$ cat src/rtl/uart_peripheral.sv
// uart_peripheral: 8N1 UART with a byte transmitter and a one-byte
// receive holding register whose ready flag the CPU clears.
module uart_peripheral #(
    parameter int CLKS_PER_BIT = 434
) (
    input  logic        clk,
    input  logic        rst,
    input  logic        uart_tx_send,
    input  logic [31:0] uart_wrdata,
    input  logic        uart_rx_clear,
    input  logic        rx_serial,
    output logic        tx_serial,
    output logic        uart_busy,
    output logic        uart_rx_flag,
    output logic [31:0] uart_rddata
);

    localparam int CW = $clog2(CLKS_PER_BIT);
    localparam logic [CW-1:0] BIT_LAST = CW'(CLKS_PER_BIT - 1);
    localparam logic [CW-1:0] HALF_LAST = CW'(CLKS_PER_BIT / 2 - 1);

    typedef enum logic [1:0] {
        TX_IDLE,
        TX_START,
        TX_DATA,
        TX_STOP
    } tx_state_t;

    typedef enum logic [1:0] {
        RX_IDLE,
        RX_START,
        RX_DATA,
        RX_STOP
    } rx_state_t;

    tx_state_t     tx_state;
    logic [CW-1:0] tx_cnt;
    logic [2:0]    tx_idx;
    logic [7:0]    tx_byte;

    rx_state_t     rx_state;
    logic [CW-1:0] rx_cnt;
    logic [2:0]    rx_idx;
    logic [7:0]    rx_shift;
    logic [7:0]    rx_byte;
    logic          rx_m;
    logic          rx_s;

    assign uart_rddata = {24'b0, rx_byte};

    // Transmit FSM; line and busy are registered so nothing reaches the pin combinationally
    always_ff @(posedge clk) begin
        if (rst) begin
            tx_state  <= TX_IDLE;
            tx_cnt    <= '0;
            tx_idx    <= '0;
            tx_byte   <= '0;
            tx_serial <= 1'b1;
            uart_busy <= 1'b0;
        end else begin
            unique case (tx_state)
                TX_IDLE: begin
                    if (uart_tx_send) begin
                        tx_byte   <= uart_wrdata[7:0];
                        tx_cnt    <= '0;
                        tx_idx    <= '0;
                        tx_serial <= 1'b0;
                        uart_busy <= 1'b1;
                        tx_state  <= TX_START;
                    end
                end
                TX_START: begin
                    if (tx_cnt == BIT_LAST) begin
                        tx_cnt    <= '0;
                        tx_serial <= tx_byte[0];
                        tx_state  <= TX_DATA;
                    end else begin
                        tx_cnt <= tx_cnt + 1'b1;
                    end
                end
                TX_DATA: begin
                    if (tx_cnt == BIT_LAST) begin
                        tx_cnt <= '0;
                        if (tx_idx == 3'd7) begin
                            tx_serial <= 1'b1;
                            tx_state  <= TX_STOP;
                        end else begin
                            tx_idx    <= tx_idx + 3'd1;
                            tx_serial <= tx_byte[tx_idx + 3'd1];
                        end
                    end else begin
                        tx_cnt <= tx_cnt + 1'b1;
                    end
                end
                TX_STOP: begin
                    if (tx_cnt == BIT_LAST) begin
                        tx_cnt    <= '0;
                        uart_busy <= 1'b0;
                        tx_state  <= TX_IDLE;
                    end else begin
                        tx_cnt <= tx_cnt + 1'b1;
                    end
                end
                default: begin
                    tx_state  <= TX_IDLE;
                    tx_serial <= 1'b1;
                    uart_busy <= 1'b0;
                end
            endcase
        end
    end

    // Two-flop synchroniser for the asynchronous serial input
    always_ff @(posedge clk) begin
        if (rst) begin
            rx_m <= 1'b1;
            rx_s <= 1'b1;
        end else begin
            rx_m <= rx_serial;
            rx_s <= rx_m;
        end
    end

    // Receive FSM and holding register; a completing byte overrides a same-cycle clear
    always_ff @(posedge clk) begin
        if (rst) begin
            rx_state     <= RX_IDLE;
            rx_cnt       <= '0;
            rx_idx       <= '0;
            rx_shift     <= '0;
            rx_byte      <= '0;
            uart_rx_flag <= 1'b0;
        end else begin
            if (uart_rx_clear) begin
                uart_rx_flag <= 1'b0;
            end
            unique case (rx_state)
                RX_IDLE: begin
                    if (!rx_s) begin
                        rx_cnt   <= '0;
                        rx_state <= RX_START;
                    end
                end
                RX_START: begin
                    if (rx_cnt == HALF_LAST) begin
                        if (!rx_s) begin
                            rx_cnt   <= '0;
                            rx_idx   <= '0;
                            rx_state <= RX_DATA;
                        end else begin
                            rx_state <= RX_IDLE;
                        end
                    end else begin
                        rx_cnt <= rx_cnt + 1'b1;
                    end
                end
                RX_DATA: begin
                    if (rx_cnt == BIT_LAST) begin
                        rx_cnt           <= '0;
                        rx_shift[rx_idx] <= rx_s;
                        if (rx_idx == 3'd7) begin
                            rx_state <= RX_STOP;
                        end else begin
                            rx_idx <= rx_idx + 3'd1;
                        end
                    end else begin
                        rx_cnt <= rx_cnt + 1'b1;
                    end
                end
                RX_STOP: begin
                    if (rx_cnt == BIT_LAST) begin
                        rx_cnt   <= '0;
                        rx_state <= RX_IDLE;
                        if (rx_s) begin
                            rx_byte      <= rx_shift;
                            uart_rx_flag <= 1'b1;
                        end
                    end else begin
                        rx_cnt <= rx_cnt + 1'b1;
                    end
                end
                default: begin
                    rx_state <= RX_IDLE;
                end
            endcase
        end
    end

endmodule
$ cat config.mk
export PLATFORM = ihp-sg13g2
export DESIGN_NAME = uart_peripheral
export DESIGN_NICKNAME = d
export VERILOG_FILES = /design/src/rtl/uart_peripheral.sv
export SDC_FILE = /design/constraint.sdc
export NUM_CORES = 1
export LEC_CHECK = 0
export BUFFER_PORTS_ARGS = -buffer_cell sg13g2_buf_2
export CAP_MARGIN = 40
export CORE_MARGIN = 17
export CORE_UTILIZATION = 45
export DETAILED_ROUTE_END_ITERATION = 10
export PLACE_DENSITY_LB_ADDON = 0.3
export SYNTH_ARGS = -nofsm -noshare
export SYNTH_HDL_FRONTEND = slang
export SYNTH_SLANG_ARGS = --single-unit
$ cat constraint.sdc
create_clock -name clk -period 1.2 [get_ports clk]
set_input_delay 0.24 -clock clk [delete_from_list [all_inputs] [get_ports clk]]
set_output_delay 0.24 -clock clk [all_outputs]
set_load 0.02 [all_outputs]
==> out/metrics.yaml, run 1 <==
clocking:
  htreeDepth: 4
  cts_tree: "done"
  cts_hold_buf: 0
  clkTransAtPathRegs_ns: 0.03
  clkLatencyLatePin_ns: 0.33
  numCtsBuffers: 17
  clkSinkCount: 57
  root_buffer: "buf_4"
  cts_buffer_depth: 2
global_routing:
  grt_pass1_vias: 2983
  busiest_layer: "Metal2"
  metal2_usage_pct: 19.2
  metal4_usage_pct: 0.250
  antenna_found_initial: 0
  grt_use_total_pct: 7.03
  grt-ovfl-total: 0
  global_route.usage.metal3_pct: 9.79
  grt_pass1_wl_mm: 17.8
  grt_max_degree: 17
synthesis:
  yosysWarnings: 1
  ys_types: 31
  synth_cells: 398
  ys_ff_latch: 57
  synth-main-ff-cell: "dfrbpq_1"
  synth.avg_cell_area_sq_um: 14.8
  netlist_area_sq_um: 5900
  seq_area_frac_synth_pct: 47.3
floorplan:
  core_area_sq_um: 12500
  die-area_sq_um: 22000
  ios: 72
  start_util_pct: 47.3
  nWellTaps: 0
  fp.dieW_um: 148
  rows: 29
  chipHeight_um: 148
sta:
  hold_viol: 0
  finalSetupViolCount: 0
  finalCritPeriodShare_pct: 96.0
  maxSlewViolCount: 0
  worst_slew_pin_slew_ns: 0.296
  fin_skew_ns: 0.00455
  post-route-min-period_ns: 1.15
  rsz0062_at_grt: "yes"
  whs_ns: 0.0787
  fmax_mhz: 868
  setup_slack_ns: 0.0479
  fanout_violations: 1
  max-slew-margin-rel_pct: 88.2
  fin_tns_setup_ns: 0
finish:
  layout_common_cells: "62 x nand2_1, 57 x tiehi, 56 x buf_1"
  area_growth_pct: 25.7
  mostFrequentLayoutCell: "nand2_1"
  final_area_sq_um: 7420
  drive_gt1_share_pct: 13.1
  post-route-util_pct: 59.5
  fin_nets: 575
  diodes: 0
setup_path:
  worstSetupStartpointType: "flip-flop"
  path_class: "flip-flop to flip-flop"
  cp.required_ns: 1.41
  reg2reg_from: "rx_cnt[2]"
  rrSetupSlack_ns: 0.05
  r2r_cells: 5
  reg2reg_to: "rx_shift[6]"
  worstPathArrival_ns: 1.36
  critical_path.max_fanout: 8
  crit_path_end_kind: "flip-flop"
worst_hold_path:
  hold_depth: 3
  hold_end: "tx_byte[0]"
  min_path_type: "primary input to flip-flop"
  hp-start: "uart_wrdata[0]"
power:
  power.leakage_nw: 351
  ir_drop_v: 0.00775
  switchingPower_mw: 0.789
  p_int_mw: 3.78
  swShare_pct: 17.3
  clkPwrFrac_pct: 37.5
  p_per_area_nw_per_um2: 616
  seqPwrFrac_pct: 57.7
  power_frac_comb_pct: 4.9
place:
  place_area_sq_um: 6790
  place_congestion: 0.500
  dpl.hpwl_mm: 7.96
  place_ws_ns: 0.000450
  numPortBuffers: 23
detailed_routing:
  drc: 0
  postRouteAntennaNets: 0
  firstDrtPassIters: 4
  wl_mm: 11.0
  dr_total_vias: 3060
  drt-wirelength-per-cell_um: 19.9
  vias_per_cell: 5.55
  drt_iter0_markers: 260
job:
  maxCapViolCount: 0
status:
  outcome: "complete, but fails checks"
  violations: "fanout limit"
[state kept, by name, summed over array words and instances, names as in the netlist]
signal	count
uart_rx_flag	1
rx_s	1
rx_state	2
rx_idx	3
tx_serial	1
tx_cnt	9
rx_m	1
tx_state	2
rx_cnt	9
rx_shift	8
tx_byte	8
tx_idx	3
rx_byte	8
uart_busy	1
[routing by layer]
metal,routed length [um],vias to the layer above
Metal1,-,1613
Metal3,4250,91
Metal5,20,-
Metal2,6250,1354
Metal4,444,2
[logic make-up (layout without fill, tap and decap cells)]
| logic type | Yosys count | count (layout) | share of synthesized area, % |
|---|---|---|---|
| compound gates | 74 | 74 | 12.3 |
| other cells | 2 | 81 | 0.246 |
| mux | 12 | 12 | 3.69 |
| simple gates | 190 | 190 | 28.9 |
| xor+xnor | 3 | 3 | 0.738 |
| buf+inv | 60 | 134 | 6.83 |
| flops | 57 | 57 | 47.3 |
[stage by stage]
step	cells	total power [mW]
CTS	544	4.59
floorplan	477	2.82
detailed placement	510	2.87
finish	551	4.57
global route	551	4.73
global placement	510	2.86
[worst max path at each step]
stage | start | end | slack [ns] | depth (start not counted)
floorplan | rx_cnt[0] | rx_shift[6] | 0.007 | 5
global placement | tx_cnt[4] | tx_idx[2] | 0.008 | 5
detailed placement | rx_cnt[0] | rx_shift[6] | 0.0004 | 6
CTS | tx_cnt[0] | tx_idx[1] | 0.02 | 5
global route | rx_cnt[0] | rx_shift[3] | -0.02 | 7
finish | rx_cnt[2] | rx_shift[6] | 0.05 | 5
[synthesized netlist by cell type (2+ instances only)]
cell / n / share of area, %
nor3_1: 9 / 1.4
nor2b_1: 12 / 1.8
nor2b_2: 2 / 0.43
nand2_1: 62 / 7.6
nand2b_1: 11 / 1.7
or4_1: 2 / 0.49
and2_1: 5 / 0.77
a221oi_1: 7 / 1.7
a22oi_1: 6 / 1.1
and3_1: 5 / 1.1
dfrbpq_1: 57 / 47
mux2_1: 12 / 3.7
nand3b_1: 4 / 0.86
buf_1: 42 / 5.2
a21oi_1: 39 / 6.0
nand4_1: 14 / 2.6
xnor2_1: 2 / 0.49
nor4_2: 2 / 0.74
or2_1: 4 / 0.62
nor2_1: 26 / 3.2
o21ai_1: 21 / 3.2
and4_1: 2 / 0.49
inv_1: 18 / 1.7
or3_1: 3 / 0.65
nand3_1: 21 / 3.2
nor4_1: 5 / 0.92
[final cells by class]
cell class,count,area [sq um]
clock buffers,25,450
clock inverters,7,38.1
fillers,680,5050
inverters,18,99.8
multi-input cells,279,2730
flip-flops and latches,57,2800
tie cells,81,588
repair buffers,84,715
[power by group through the flow]
stage	Clock [mW]	Combinational, mW	Sequential, mW
floorplan	0	0.164	2.65
global placement	0	0.206	2.66
detailed placement	0	0.210	2.66
CTS	1.75	0.212	2.63
global route	1.85	0.251	2.64
finish	1.71	0.222	2.63
[what timing repair did]
action / 4_1_cts / 5_1_grt
pin swaps: 2 / 7
setup buffers: 2 / 7
resized for setup: 0 / 16
endpoints found under the setup margin: 11 / 28
cloned: 0 / 0
[critical path, cell delays in order, from the launching register on]
cell      delay, ns
dfrbpq_1       0.26
or3_1          0.25
nor3_2         0.15
buf_8          0.12
nand4_1        0.10
mux2_1         0.16
(Power assumes the default switching activity.)
==> run 2: changes to the inputs <==
Settings changed: PLACE_DENSITY set to 0.8, PLACE_DENSITY_LB_ADDON 0.3 to not set.
==> out/metrics.yaml, run 2 (synthesis results as in run 1) <==
detailed_routing:
  wl_mm: 10.7
  dr_total_vias: 3003
  postRouteAntennaNets: 0
  drc: 0
  drt-wirelength-per-cell_um: 19.8
  vias_per_cell: 5.55
  drt_iter0_markers: 241
  firstDrtPassIters: 4
global_routing:
  antenna_found_initial: 0
  grt-ovfl-total: 0
  grt_pass1_vias: 2927
  grt_use_total_pct: 6.74
  grt_pass1_wl_mm: 17.3
  grt_max_degree: 17
place:
  place_congestion: 0.491
  numPortBuffers: 23
  dpl.hpwl_mm: 7.91
  placedCellCount: 501
sta:
  fanout_violations: 1
  whs_ns: 0.0766
  worst_slew_pin_slew_ns: 0.283
  rsz0062_at_grt: "yes"
  post-route-min-period_ns: 1.20
  finalSetupViolCount: 0
  hold_viol: 0
  finalCritPeriodShare_pct: 100
  fin_tns_setup_ns: 0
  fin_skew_ns: 0.00581
  max-slew-margin-rel_pct: 88.7
  fmax_mhz: 834
  maxSlewViolCount: 0
floorplan:
  fp.dieW_um: 148
  start_util_pct: 47.3
  rows: 29
  die-area_sq_um: 22000
  nWellTaps: 0
  core_area_sq_um: 12500
  chipHeight_um: 148
  ios: 72
clocking:
  htreeDepth: 4
  clkLatencyLatePin_ns: 0.33
  cts_tree: "done"
  root_buffer: "buf_4"
  clkSinkCount: 57
  cts_buffer_depth: 2
  clkTransAtPathRegs_ns: 0.03
  cts_hold_buf: 0
  numCtsBuffers: 17
finish:
  area_growth_pct: 24.8
  mostFrequentLayoutCell: "nand2_1"
  fin_nets: 565
  layout_common_cells: "62 x nand2_1, 57 x tiehi, 56 x dfrbpq_1"
  post-route-util_pct: 59.0
  top_regs: "rx_cnt (9), tx_cnt (9)"
  fin_cells: 541
  fillers: 661
  diodes: 0
  drive_gt1_share_pct: 12.8
setup_path:
  cp.required_ns: 1.41
  critical_path.max_fanout: 3
  path_class: "flip-flop to flip-flop"
  worstPathArrival_ns: 1.41
  slowest_stage: "dfrbpq_2"
  cp_common_cell: "buf_2"
  cpPeakStageDelay_ns: 0.19
  worstSetupStartpointType: "flip-flop"
  crit_path_end_kind: "flip-flop"
  crit_path_cell_trace: "nor2b_2 > nand4_1 > buf_2 > nor3_2 > buf_2 > nand3_1 > mux2_1"
job:
  maxCapViolCount: 0
status:
  violations: "fanout limit"
  outcome: "complete, but fails checks"
worst_hold_path:
  min_path_type: "primary input to flip-flop"
power:
  power_mw: 4.54
  power.leakage_nw: 355
  ir_drop_v: 0.00802
  p_per_area_nw_per_um2: 617
-- run 2: area by class of cell --
class / instances / area [sq um] / share of cell area (%)
Sequential cell: 57 / 2790 / 38.0
Multi-Input combinational cell: 279 / 2740 / 37.2
Timing Repair Buffer: 74 / 651 / 8.85
Tie cell: 81 / 588 / 7.99
Clock buffer: 25 / 450 / 6.11
Inverter: 18 / 98.0 / 1.33
Clock inverter: 7 / 38.1 / 0.518
-- run 2: where the power goes --
group          internal [mW]  total [mW]  switching, mW
sequential              2.61        2.63         0.0197
clock                   1.09        1.70          0.601
combinational         0.0641       0.213          0.148
total                   3.77        4.54          0.769
-- run 2: what timing repair did --
item                       in CTS  in global routing
setup buffers                   5                  3
resized for setup               1                 12
pin swaps                       4                  5
gates cloned                    0                  0
setup endpoints to repair       7                 30
-- run 2: critical path: cells and delay by family, from the launching register on --
family	cells	cell delay, ns
AND/OR/NAND/NOR	4	0.48
flip-flops	1	0.19
multiplexers	1	0.18
buffers and inverters	2	0.24
-- run 2: worst paths after layout --
path	from	to	slack, ns	cells past startpoint
setup / recovery	rx_cnt[0]	rx_shift[3]	0.0004	7
hold reg to reg	rx_m	rx_s	0.29	1
hold / removal	rx_serial	rx_m	0.08	2
setup reg to reg	rx_cnt[0]	rx_shift[3]	0.0004	7
-- run 2: through the flow --
step           worst slack (ns)  cell area (sq um)
6_report               0.000413               7360
5_1_grt                 -0.0878               7360
4_1_cts                 -0.0148               7260
3_5_place_dp            -0.0478               6720
3_3_place_gp            0.00108               6720
2_1_floorplan           0.00661               6470
-- run 2: routing by layer --
metal / vias up / GRT usage [%] / routed length (um)
Metal1: 1590 / - / -
Metal2: 1329 / 18.5 / 6150
Metal3: 84 / 9.33 / 4010
Metal4: 0 / 0.229 / 533
Metal5: - / 0 / 0
==> run 3: changes to the inputs <==
Settings changed: ABC_AREA set to 1, SKIP_LAST_GASP set to 1.
==> out/metrics.yaml, run 3 <==
floorplan:
  fp.dieW_um: 147
  rows: 29
  core_area_sq_um: 12400
  chipHeight_um: 147
  die-area_sq_um: 21700
  ios: 72
  start_util_pct: 46.6
  nWellTaps: 0
power:
  ir_drop_v: 0.0110
  clkPwrFrac_pct: 27.4
  power_mw: 5.81
  seqPwrFrac_pct: 52.1
  power_frac_comb_pct: 20.4
  p_per_area_nw_per_um2: 831
  p_int_mw: 4.30
  swShare_pct: 25.9
  switchingPower_mw: 1.50
  power.leakage_nw: 374
synthesis:
  synth-main-ff-cell: "dfrbpq_1"
  yosysWarnings: 1
  yosysTopAreaCellShare_pct: 48.4
  ys_top_cells_by_count: "66 x nand2_1, 57 x dfrbpq_1, 52 x nor2_1, 50 x a21oi_1, 50 x inv_1"
  post-synth-top-area-cell: "dfrbpq_1"
  ys_ff_latch: 57
  ys_types: 29
  synthTopCellsByArea: "dfrbpq_1 48%, nand2_1 8.3%, a21oi_1 7.9%"
  synth_cells: 422
  seq_area_frac_synth_pct: 48.4
  netlist_area_sq_um: 5760
  synth.most_common_cell: "nand2_1"
  synth.avg_cell_area_sq_um: 13.7
sta:
  maxSlewViolCount: 0
  whs_ns: 0.0759
  finalCritPeriodShare_pct: 93.3
  fmax_mhz: 893
  worst_slew_pin_slew_ns: 0.190
  finalSetupViolCount: 0
  fin_skew_ns: 0.00296
  fin_tns_setup_ns: 0
  max-slew-margin-rel_pct: 92.4
  hold_viol: 0
  post-route-min-period_ns: 1.12
  rsz0062_at_grt: "yes"
  fanout_violations: 1
detailed_routing:
  dr_total_vias: 2838
  vias_per_cell: 5.20
  firstDrtPassIters: 4
  wl_mm: 9.47
  postRouteAntennaNets: 0
  drt-wirelength-per-cell_um: 17.3
  drt_iter0_markers: 198
  drc: 0
clocking:
  root_buffer: "buf_4"
  htreeDepth: 4
  cts_tree: "done"
  clkTransAtPathRegs_ns: 0.03
  clkLatencyLatePin_ns: 0.33
  clkSinkCount: 57
  cts_buffer_depth: 2
  numCtsBuffers: 17
worst_hold_path:
  min_path_type: "primary input to flip-flop"
  hp-start: "rx_serial"
finish:
  diodes: 0
  fin_cells: 546
  drive_gt1_share_pct: 13.0
  area_growth_pct: 21.2
  layout_common_cells: "64 x nand2_1, 57 x tiehi, 56 x inv_1, 56 x dfrbpq_1"
  mostFrequentLayoutCell: "nand2_1"
  top_regs: "rx_cnt (9), tx_cnt (9)"
  fin_nets: 578
global_routing:
  grt_max_degree: 17
  grt_pass1_wl_mm: 15.7
  antenna_found_initial: 0
  grt_pass1_vias: 2757
  grt-ovfl-total: 0
  grt_use_total_pct: 6.24
place:
  numPortBuffers: 23
  place_congestion: 0.517
  dpl.hpwl_mm: 7.19
  placedCellCount: 516
setup_path:
  reg2reg_from: "tx_cnt[1]"
  crit_path_cell_trace: "nand2_2 > nor3_2 > nand2_1 > nor2b_2 > nand2_1 > nand2_1 > nand2_1 > nor2_1 > nor2_1"
  worstPathArrival_ns: 1.34
  critPathLaunch: "tx_cnt[1]"
  critical_path.max_fanout: 4
  path_class: "flip-flop to flip-flop"
  cp_common_cell: "nand2_1"
  cpPeakStageDelay_ns: 0.22
  slowest_stage: "dfrbpq_1"
  cp.required_ns: 1.42
  worstSetupStartpointType: "flip-flop"
  crit_path_end_kind: "flip-flop"
status:
  violations: "fanout limit"
  outcome: "complete, but fails checks"
job:
  maxCapViolCount: 0
==> run 3: changes by cell type in the layout (fill, tap and decap cells not counted), moves of 7 or more <==
cell / change
mux2_1: -12
inv_1: +31
nor2_1: +26
nand2_2: +7
buf_1: -19
o21ai_1: +10
a21oi_1: +12
==> run 3: worst max-delay path, delay by kind of cell, from the launching register on <==
| family | cells | cell delay [ns] |
|---|---|---|
| DFF | 1 | 0.22 |
| and+or+nand+nor | 9 | 0.78 |
==> run 3: final timing paths <==
| check | to | slack, ns | cells past startpoint |
|---|---|---|---|
| hold / removal | rx_m | 0.08 | 2 |
| setup reg to reg | tx_cnt[8] | 0.08 | 9 |
| hold reg to reg | rx_s | 0.27 | 1 |
| setup / recovery | tx_cnt[8] | 0.08 | 9 |
==> run 3: kinds of logic (layout without fill, tap and decap cells) <==
logic type | count (synthesis) | in the layout | synth area share (%)
compound gates | 88 | 88 | 14.2
xor+xnor | 1 | 1 | 0.252
buf+inv | 87 | 132 | 10.0
flops | 57 | 57 | 48.4
other cells | 2 | 81 | 0.252
simple gates | 187 | 187 | 26.8
==> run 3: timing repair <==
action                     CTS  global route
gates resized for setup      0             8
setup buffers                0             6
hold endpoints to repair     0             0
hold buffers                 0             0
setup endpoints to repair    0            30
==> run 3: metrics by stage <==
stage	setup slack [ns]	util [%]	instance area (sq um)
CTS	0.0108	55.7	6890
global placement	0.0677	52.3	6460
detailed placement	0.0220	52.3	6460
floorplan	0.208	-	6340
global route	-0.0513	56.5	6980
finish	0.0804	56.5	6980
==> run 3: final cells by class <==
| cell class | count | area, sq um |
|---|---|---|
| repair buffers | 55 | 470 |
| tie cells | 81 | 588 |
| clock buffers | 17 | 392 |
| inverters | 53 | 296 |
| clock inverters | 7 | 38.1 |
| flip-flops and latches | 57 | 2790 |
| multi-input cells | 276 | 2410 |
| fillers | 656 | 5380 |
==> run 3: power groups by stage <==
stage	sequential, mW	combinational (mW)	clock (mW)
after global routing	3.05	1.36	1.73
after CTS	3.02	1.16	1.63
after global placement	3.04	1.11	0
final	3.03	1.19	1.59
after detailed placement	3.05	1.15	0
after floorplan	3.02	0.882	0
==> run 3: layer usage <==
layer   up-vias  wire (um)  part of all wire [%]  track usage [%]
Metal3       72       3880                    41             9.12
Metal4        0        258                   2.7                0
Metal5        -          0                     0                0
Metal1     1554          -                     -                -
Metal2     1212       5340                    56             16.8
